### src/rtl/param_sync_fifo.sv
// param_sync_fifo: single-clock FIFO with occupancy count, threshold flags,
// registered read with valid strobe, flush and sticky error flags.
module param_sync_fifo #(
    parameter int DATA_WIDTH = 32,
    parameter int DEPTH      = 8,
    parameter int AF_LEVEL   = DEPTH - 1,
    parameter int AE_LEVEL   = 1
) (
    input  logic                        Clk,
    input  logic                        Rst_n,
    input  logic                        EN,
    input  logic                        FLUSH,
    input  logic                        WR,
    input  logic [DATA_WIDTH-1:0]       dataIn,
    input  logic                        RD,
    output logic [DATA_WIDTH-1:0]       dataOut,
    output logic                        dataValid,
    output logic [$clog2(DEPTH):0]      COUNT,
    output logic                        EMPTY,
    output logic                        FULL,
    output logic                        ALMOST_FULL,
    output logic                        ALMOST_EMPTY,
    output logic                        OVERFLOW,
    output logic                        UNDERFLOW
);
    localparam int AW = $clog2(DEPTH);
    localparam int CW = AW + 1;

    logic [DATA_WIDTH-1:0] mem [DEPTH];
    logic [AW-1:0]         rd_ptr, wr_ptr;
    logic                  rd_ok, wr_ok, active;

    assign EMPTY        = COUNT == '0;
    assign FULL         = COUNT == CW'(DEPTH);
    assign ALMOST_FULL  = int'(COUNT) >= AF_LEVEL;
    assign ALMOST_EMPTY = int'(COUNT) <= AE_LEVEL;

    // A read frees a slot, so a write into a full FIFO succeeds when paired with a read
    assign active = Rst_n && EN && !FLUSH;
    assign rd_ok  = RD && !EMPTY;
    assign wr_ok  = WR && (!FULL || rd_ok);

    always_ff @(posedge Clk)
        if (active && wr_ok)
            mem[wr_ptr] <= dataIn;

    always_ff @(posedge Clk) begin
        if (!Rst_n) begin
            rd_ptr    <= '0;
            wr_ptr    <= '0;
            COUNT     <= '0;
            dataOut   <= '0;
            dataValid <= 1'b0;
            OVERFLOW  <= 1'b0;
            UNDERFLOW <= 1'b0;
        end else if (!EN) begin
            dataValid <= 1'b0;
        end else if (FLUSH) begin
            rd_ptr    <= '0;
            wr_ptr    <= '0;
            COUNT     <= '0;
            dataValid <= 1'b0;
        end else begin
            dataValid <= rd_ok;
            if (rd_ok) begin
                dataOut <= mem[rd_ptr];
                rd_ptr  <= rd_ptr + AW'(1);
            end
            if (wr_ok)
                wr_ptr <= wr_ptr + AW'(1);
            COUNT <= COUNT + CW'(wr_ok) - CW'(rd_ok);
            if (WR && FULL && !RD)
                OVERFLOW <= 1'b1;
            if (RD && EMPTY)
                UNDERFLOW <= 1'b1;
        end
    end
endmodule

### config.mk
export PLATFORM = ihp-sg13g2
export DESIGN_NAME = param_sync_fifo
export DESIGN_NICKNAME = d
export VERILOG_FILES = /design/src/rtl/param_sync_fifo.sv
export SDC_FILE = /design/constraint.sdc
export NUM_CORES = 1
export LEC_CHECK = 0
export BUFFER_PORTS_ARGS = -buffer_cell sg13g2_buf_2
export CORE_MARGIN = 20
export CORE_UTILIZATION = 50
export DETAILED_ROUTE_END_ITERATION = 16
export GPL_ROUTABILITY_DRIVEN = 0
export HOLD_SLACK_MARGIN = 0.15
export PLACE_DENSITY = 0.7
export SYNTH_ARGS = -nofsm -noshare
export SYNTH_HDL_FRONTEND = slang
export SYNTH_SLANG_ARGS = --single-unit
### constraint.sdc
create_clock -name Clk -period 4.1 [get_ports Clk]
set_clock_uncertainty 0.2 [all_clocks]
set_input_delay 0 -clock Clk [delete_from_list [all_inputs] [get_ports Clk]]
set_output_delay 0 -clock Clk [all_outputs]
set_load 0.05 [all_outputs]
==> flow_metrics.env, run 1 <==
export IMPL_first_global_vias=10000
export IMPL_clock_sinks=301
export IMPL_clk_latency_ns=0.31
export IMPL_start_util_pct=50.8
export IMPL_drive_above_1_share_pct=8.50
export IMPL_wl_per_cell_um=28.0
export IMPL_critPathMaxFanout=8
export IMPL_dr_wl_metal3_um=20500
export IMPL_synth_common_cells="301 x dfrbpq_1, 258 x mux2_1, 70 x nand2_1, 64 x mux4_1, 54 x buf_1"
export IMPL_status="complete, no violations"
export IMPL_synth_cells=923
export IMPL_drt_total_wl_um=47200
export IMPL_ys_seq_elements=301
export IMPL_grt_start_max_net_pins=9
export IMPL_netlist_area_mm2=0.0248
export IMPL_overflow=0
export IMPL_reg2reg_depth=9
export IMPL_cts_buffers=47
export IMPL_htree_levels=3
export IMPL_synth_warnings=1
export IMPL_grt_pass1_wl_um=71200
export IMPL_cts_buffer_depth=3
export IMPL_cts_hold_buf=267
export IMPL_area_growth_pct=41.0
export IMPL_die_y_um=263
export IMPL_postCtsSetupBuffers=0
export IMPL_hold_path_cell_count=2
export IMPL_hold_viol_final=0
export IMPL_ys_seq_area_share_pct=59.5
export IMPL_peakVddDrop_v=0.00180
export IMPL_dieArea_mm2=0.0690
export IMPL_drc=0
export IMPL_finalCritPeriodShare_pct=74.4
export IMPL_synthSimpleGateAreaFrac_pct=4.79
export IMPL_drv_cap=0
export IMPL_synth_compound_area_share_pct=2.24
export IMPL_worst_setup_path_type="input port to register"
export IMPL_setup_viol=0
export IMPL_synth_distinct_cells=34
export IMPL_maxSlewViolCount=0
export IMPL_nFillCells=1954
export IMPL_port_buffers=80
export IMPL_hp_class="register to register"
export IMPL_cp_start_kind="input port"
export IMPL_drtAntennaViolNets=0
export IMPL_static_leakage_power_nw=1190
export IMPL_cts_resized=0
export IMPL_rsz0062_at_grt="no"
export IMPL_synthMuxAreaShare_pct=28.7
export IMPL_clockRootBuffer="buf_8"
export IMPL_p_per_area_mw_per_mm2=202
export IMPL_viasPerCell=5.49
export IMPL_die_width_um=263
export IMPL_first_pass_iters=4
export IMPL_num_vias=9245
export IMPL_fmax_ghz=0.328
export IMPL_required_ns=4.08
export IMPL_rows=58
export IMPL_total_power_w=0.00705
export IMPL_drv_fanout=0
export IMPL_cts_tree="built"
export IMPL_path_clk_slew_ns=0.03
export IMPL_synth_comb_area_leader="multiplexers"
export IMPL_yosys_area_top_type="dfrbpq_1"
export IMPL_end_kind="register"
export IMPL_synth_area_top_cells="dfrbpq_1 60%, mux2_1 19%, mux4_1 9.8%"
export IMPL_core_area_mm2=0.0487
export IMPL_wl_metal2_um=26100
export IMPL_nNetsFinal=1720
export IMPL_yosys_area_top_type_share_pct=59.5
export IMPL_wl_metal4_um=656
export IMPL_drt_initial_drc_count=343
export IMPL_arrival_ns=3.03
export IMPL_maxSlewHeadroom_pct=73.1
export IMPL_min_period_ns=3.05
export IMPL_grt_use_total_pct=8.67
export IMPL_synthXorXnorAreaFrac_pct=0.0586
export IMPL_synth_top_flop_cell="dfrbpq_1"
export IMPL_antenna_found_initial=0
export IMPL_synth_avg_cell_area_um2=26.8
export IMPL_dp_hpwl_um=29600
export IMPL_io_pins=81
export IMPL_taps=0
export IMPL_antennaDiodeCount=0
export IMPL_yosysMostFrequentCell="dfrbpq_1"
export IMPL_tightest_slew_ns=0.675
export IMPL_fin_setup_tns_ns=0
-- through the flow --
| stage | util, % | std cells | area [um2] | hold slack [ns] | setup WS (ns) |
|---|---|---|---|---|---|
| final | 71.7 | 1683 | 34900 | 0.112 | 1.05 |
| after global routing | 71.7 | 1683 | 34900 | 0.150 | 0.948 |
| after CTS | 68.8 | 1597 | 33500 | -0.250 | 1.11 |
| after detailed placement | 55.7 | 1280 | 27100 | 0.0155 | 1.89 |
| after global placement | 55.7 | 1280 | 27100 | 0.00507 | 1.89 |
| after floorplan | - | 1223 | 27000 | -0.0213 | 2.22 |
-- critical path, cell delays in order --
cell and delay (ns):
dlygate4sd3_1 0.36, buf_2 0.09, dlygate4sd3_1 0.39, nor2b_2 0.17, nand2_2 0.15, nor4_2 0.10
dlygate4sd3_1 0.47, nand2_2 0.23, buf_1 0.21, buf_1 0.29, mux2_1 0.18, dlygate4sd3_1 0.38
-- metal layers --
metal   GRT usage, %  part of all wire, %
Metal5             0               0.0064
Metal4        0.0503                  1.4
Metal3          13.9                   43
Metal2          21.5                   55
-- cell type report --
| cell class | count | area [um2] | share of cell area (%) |
|---|---|---|---|
| clock buffer | 50 | 2050 | 5.87 |
| inverter | 7 | 38.1 | 0.109 |
| multi-input combinational | 516 | 8880 | 25.4 |
| sequential | 301 | 14700 | 42.2 |
| tie | 301 | 2180 | 6.25 |
| timing repair buffer | 508 | 7040 | 20.1 |
-- kinds of logic after synthesis --
kind of cell	count (synthesis)
simple gates	140
compound gates	53
flops	301
mux	322
xor+xnor	1
other cells	1
buf+inv	105
-- power breakdown --
part | switching [W] | internal [W]
clock | 0.000840 | 0.00159
combinational | 0.000145 | 0.000297
sequential | 0.0000377 | 0.00414
-- worst paths after layout --
kind	start	end	slack (ns)
setup / recovery	FLUSH	mem[1][1]	1.05
hold / removal	dataOut[21]	dataOut[21]	0.11
setup reg to reg	COUNT[3]	mem[1][1]	1.32
hold reg to reg	dataOut[21]	dataOut[21]	0.11
-- sequential cells by signal, indices dropped and copies added (netlist names) --
signal and count:
mem 256, dataOut 32, COUNT 4, rd_ptr 3, wr_ptr 3, OVERFLOW 1
UNDERFLOW 1, dataValid 1
-- cell usage in the layout (no fill, tap or decap), types with 4 or more instances in the layout --
cell type and n:
buf_1 74, tiehi 301, o21ai_1 8, dlygate4sd3_1 353
nand2_1 70, or2_1 4, dfrbpq_1 301, nor2_1 16
buf_8 10, mux2_1 258, buf_16 40, nand4_1 4
nand2_2 5, nand3_1 8, buf_2 81, a21oi_1 7
nand2b_1 6, mux4_1 64, a22oi_1 35, inv_1 7
nor3_1 10
No activity file was read; power rests on OpenSTA's default activity.
==> inputs of run 2 (changes only) <==
- PLACE_DENSITY: 0.7 -> 0.73
- clock period: 4.1 -> 2.66 ns (I/O delays scaled with it)
==> flow_metrics.env, run 2 (same netlist as run 1, synthesis figures left out) <==
export IMPL_status="complete, no violations"
export IMPL_fmax_ghz=0.389
export IMPL_grt_pass1_wl_um=71200
export IMPL_utilization_pct=72.1
export IMPL_io_pins=81
export IMPL_crit_family="buffers and inverters"
export IMPL_tightest_slew_ns=0.671
export IMPL_max_stage_delay_ns=0.63
export IMPL_critPathMaxFanout=8
export IMPL_die_width_um=263
export IMPL_hold_viol_final=0
export IMPL_min_period_ns=2.57
export IMPL_viasPerCell=5.52
export IMPL_timing_rr_start="COUNT[1]"
export IMPL_drt_total_wl_um=47900
export IMPL_cp_cell_sequence="dlygate4sd3_1 -> buf_2 -> buf_1 -> nand2b_1 -> nor2_1 -> nand4_1 -> buf_4 -> buf_4 -> mux2_1 -> dlygate4sd3_1"
export IMPL_area_growth_pct=41.8
export IMPL_r2r_end="mem[4][9]"
export IMPL_maxSlewViolCount=0
export IMPL_clk_latency_ns=0.31
export IMPL_core_area_mm2=0.0487
export IMPL_wl_metal2_um=26300
export IMPL_drive_above_1_share_pct=9.42
export IMPL_clock_sinks=301
export IMPL_drt_initial_drc_count=384
export IMPL_grt_use_total_pct=8.68
export IMPL_first_global_vias=10000
export IMPL_whs_ns=0.124
export IMPL_largest_register_ffs=256
export IMPL_htree_levels=3
export IMPL_arrival_ns=2.56
export IMPL_finalCritPeriodShare_pct=96.8
export IMPL_taps=0
export IMPL_num_vias=9372
export IMPL_drv_fanout=0
export IMPL_final_cell_mix="357 x dlygate4sd3_1, 301 x dfrbpq_1, 301 x tiehi"
export IMPL_worst_setup_path_type="input port to register"
export IMPL_dr_wl_metal3_um=20900
export IMPL_maxSlewHeadroom_pct=73.3
export IMPL_cts_tree="built"
export IMPL_peakVddDrop_v=0.00421
export IMPL_drv_cap=0
export IMPL_hold_path_cell_count=2
export IMPL_path_clk_slew_ns=0.03
export IMPL_wl_per_cell_um=28.2
export IMPL_rows=58
export IMPL_clockRootBuffer="buf_8"
export IMPL_reg_largest_list="mem x256, dataOut x32, COUNT x4"
export IMPL_drtAntennaViolNets=0
export IMPL_cp_num_buf_inv=6
export IMPL_setup_viol=0
export IMPL_rsz0062_at_grt="no"
export IMPL_fin_setup_tns_ns=0
export IMPL_reg2reg_depth=8
export IMPL_antenna_found_initial=0
export IMPL_rrSetupSlack_ns=0.24
export IMPL_hp_class="register to register"
export IMPL_cts_buffer_depth=3
export IMPL_static_leakage_power_nw=1190
export IMPL_hold_path_end="dataOut[0]"
export IMPL_antennaDiodeCount=0
export IMPL_nFillCells=1891
export IMPL_dieArea_mm2=0.0690
export IMPL_end_kind="register"
export IMPL_p_per_area_mw_per_mm2=311
export IMPL_first_pass_iters=4
export IMPL_regMostFlops="mem"
export IMPL_grt_start_max_net_pins=9
export IMPL_nNetsFinal=1735
export IMPL_mostFrequentLayoutCell="dlygate4sd3_1"
export IMPL_wl_metal4_um=693
export IMPL_drc=0
export IMPL_start_util_pct=50.8
export IMPL_overflow=0
export IMPL_cp_start_kind="input port"
export IMPL_die_y_um=263
export IMPL_required_ns=2.65
export IMPL_port_buffers=80
export IMPL_cts_buffers=47
export IMPL_min_delay_start="dataOut[0]"
export IMPL_dp_hpwl_um=29800
export IMPL_cp_slowest_cell="nand4_1"
-- run 2: worst register-to-register path: stages (launching register included) --
cell and delay (ns):
dfrbpq_1 0.22, or2_1 0.13, nor3_2 0.08, nor2_2 0.16, nand4_1 0.60, buf_4 0.27, buf_4 0.13, mux2_1 0.13
dlygate4sd3_1 0.38
-- run 2: worst max-delay path by stage --
stage / cells after the start / end / start / slack [ns]
4_1_cts: 9 / mem[7][3] / FLUSH / 0.14
3_5_place_dp: 7 / mem[7][29] / FLUSH / 0.53
2_1_floorplan: 9 / dataOut[0] / COUNT[3] / 0.78
3_3_place_gp: 8 / dataOut[6] / COUNT[0] / 0.59
5_1_grt: 10 / mem[4][9] / FLUSH / 0.004
6_report: 10 / mem[4][9] / FLUSH / 0.09
-- run 2: timing repair --
| action | CTS | global route |
|---|---|---|
| hold buffers | 269 | 88 |
| endpoints found under the hold margin | 301 | 87 |
| resized for setup | 0 | 0 |
| endpoints found under the setup margin | 0 | 3 |
| setup buffers | 0 | 5 |
-- run 2: metrics by stage --
step	power [W]	area, um2	worst slack (ns)	std cells
final	0.0109	35100	0.0860	1698
after global routing	0.0112	35100	0.00396	1698
after CTS	0.0108	33600	0.139	1605
after detailed placement	0.00687	27200	0.531	1286
after global placement	0.00686	27200	0.594	1286
after floorplan	0.00679	27000	0.780	1223
-- run 2: per-layer routing --
metal | GRT usage [%] | part of all wire (%) | up-vias
Metal1 | - | - | 4912
Metal5 | 0 | 0.031 | -
Metal3 | 14.1 | 44 | 103
Metal2 | 21.4 | 55 | 4353
Metal4 | 0.0377 | 1.4 | 4
-- run 2: final cells by class --
cell class	instances	area (um2)	share of cell area, %
tie	301	2180	6.22
sequential	301	14700	42.0
clock buffer	50	2050	5.84
multi-input combinational	516	8880	25.3
inverter	7	38.1	0.108
timing repair buffer	523	7230	20.6
-- run 2: power by group --
group	total (W)	switching, W	internal (W)
sequential	0.00643	0.0000562	0.00638
clock	0.00378	0.00132	0.00245
combinational	0.000706	0.000235	0.000471
==> inputs of run 3 (changes only) <==
- RECOVER_POWER: not set -> 50
==> flow_metrics.env, run 3 (same netlist as run 1, synthesis figures left out) <==
export IMPL_status="complete, no violations"
export IMPL_placed_cells=1286
export IMPL_end_kind="register"
export IMPL_fmax_ghz=0.391
export IMPL_drt_total_wl_um=47900
export IMPL_htree_levels=3
export IMPL_path_clk_slew_ns=0.03
export IMPL_arrival_ns=2.55
export IMPL_grt_use_total_pct=8.68
export IMPL_largest_register_ffs=256
export IMPL_io_pins=81
export IMPL_die_y_um=263
export IMPL_fin_area_mm2=0.0350
export IMPL_antennaDiodeCount=0
export IMPL_fin_setup_tns_ns=0
export IMPL_crit_family="buffers and inverters"
export IMPL_core_area_mm2=0.0487
export IMPL_drt_initial_drc_count=401
export IMPL_cts_buffer_depth=3
export IMPL_cp_cell_sequence="dlygate4sd3_1 -> buf_2 -> buf_1 -> nand2b_1 -> nor2_1 -> nand4_1 -> buf_4 -> buf_4 -> mux2_1 -> dlygate4sd3_1"
export IMPL_dieArea_mm2=0.0690
export IMPL_first_pass_iters=4
export IMPL_antenna_found_initial=0
export IMPL_drtAntennaViolNets=0
export IMPL_worst_slack_ns=0.101
export IMPL_clk_latency_ns=0.31
export IMPL_port_buffers=80
export IMPL_start_util_pct=50.8
export IMPL_viasPerCell=5.50
export IMPL_dr_wl_metal3_um=20900
export IMPL_rows=58
export IMPL_min_period_ns=2.56
export IMPL_dp_hpwl_um=29800
export IMPL_cts_tree="built"
export IMPL_max_stage_delay_ns=0.63
export IMPL_reg_largest_list="mem x256, dataOut x32, COUNT x4"
export IMPL_drc=0
export IMPL_nFillCells=1915
export IMPL_tightest_slew_ns=0.668
export IMPL_final_instance_count_excl_fill=1698
export IMPL_cts_buffers=47
export IMPL_critPathMaxFanout=8
export IMPL_grt_pass1_wl_um=71200
export IMPL_maxUsedRoutingLayer="Metal5"
export IMPL_mostFrequentLayoutCell="dlygate4sd3_1"
export IMPL_wl_metal2_um=26300
export IMPL_p_per_area_mw_per_mm2=312
export IMPL_hold_viol_final=0
export IMPL_num_vias=9337
export IMPL_wl_per_cell_um=28.2
export IMPL_final_cell_mix="357 x dlygate4sd3_1, 301 x dfrbpq_1, 301 x tiehi"
export IMPL_maxSlewViolCount=0
export IMPL_rsz0062_at_grt="no"
export IMPL_place_ws_ns=0.531
export IMPL_wl_metal4_um=685
export IMPL_clockRootBuffer="buf_8"
export IMPL_overflow=0
export IMPL_taps=0
export IMPL_worst_setup_path_type="input port to register"
export IMPL_die_width_um=263
export IMPL_grt_start_max_net_pins=9
export IMPL_clock_sinks=301
export IMPL_first_global_vias=10000
export IMPL_cp_num_buf_inv=6
export IMPL_setup_viol=0
export IMPL_required_ns=2.65
export IMPL_finalCritPeriodShare_pct=96.2
export IMPL_maxSlewHeadroom_pct=73.4
export IMPL_cts_resized=0
export IMPL_regMostFlops="mem"
export IMPL_drv_fanout=0
export IMPL_drive_above_1_share_pct=6.48
export IMPL_drv_cap=0
export IMPL_area_growth_pct=41.3
export IMPL_nNetsFinal=1735
export IMPL_static_leakage_power_nw=1190
export IMPL_whs_ns=0.124
export IMPL_cp_start_kind="input port"
export IMPL_cp_slowest_cell="nand4_1"
export IMPL_hp_class="register to register"
export IMPL_dpl_instance_area_mm2=0.0272
export IMPL_peakVddDrop_v=0.00419
## run 3: cell types whose count changed in the layout (fill, tap and decap cells not counted)
| cell | change |
|---|---|
| buf_1 | +47 |
| nor3_2 | -1 |
| buf_2 | -46 |
| nor3_1 | +1 |
| nor4_2 | -1 |
| and3_1 | +1 |
| buf_4 | -1 |
| and3_2 | -1 |
| nor4_1 | +1 |
## run 3: cell type report
class                   count  area [um2]  share of cell area [%]
flip-flops and latches    301       14700                    42.1
multi-input cells         516        8860                    25.3
repair buffers            523        7140                    20.4
tie cells                 301        2180                    6.24
clock buffers              50        2050                    5.86
inverters                   7        38.1                   0.109
## run 3: worst reg2reg max path, stage delays in order (launching register included)
cell and delay, ns:
dfrbpq_1 0.18, buf_1 0.15, nor4_1 0.54, nor2b_1 0.33
and3_1 0.26, buf_1 0.24, buf_1 0.23, a22oi_1 0.14
nand2_1 0.07
## run 3: worst paths after layout
check,slack [ns],cells after the start,start,to
worst max-delay path,0.10,10,FLUSH,mem[4][9]
worst min-delay path,0.12,1,mem[5][5],mem[5][5]
worst max register to register,0.19,8,COUNT[0],dataOut[4]
worst min register to register,0.12,1,mem[5][5],mem[5][5]
## run 3: metrics by stage
step	power [W]	util (%)
finish	0.0109	71.9
global route	0.0112	71.9
CTS	0.0108	69.1
detailed placement	0.00687	55.8
global placement	0.00686	55.8
floorplan	0.00679	-
## run 3: metal layers
layer,up-vias,global-route usage [%]
Metal5,-,0
Metal4,6,0.0377
Metal3,106,14.1
Metal2,4315,21.4
Metal1,4910,-
## run 3: power by group
part           internal [W]  total, W  switching, W
sequential          0.00638   0.00643     0.0000563
clock               0.00245   0.00378       0.00132
combinational      0.000470  0.000704      0.000234
total               0.00930    0.0109       0.00161
## run 3: repair_timing
item | 4_1_cts | 5_1_grt
setup endpoints to repair | 0 | 3
setup buffers | 0 | 5
hold endpoints to repair | 301 | 87
hold buffers | 269 | 88
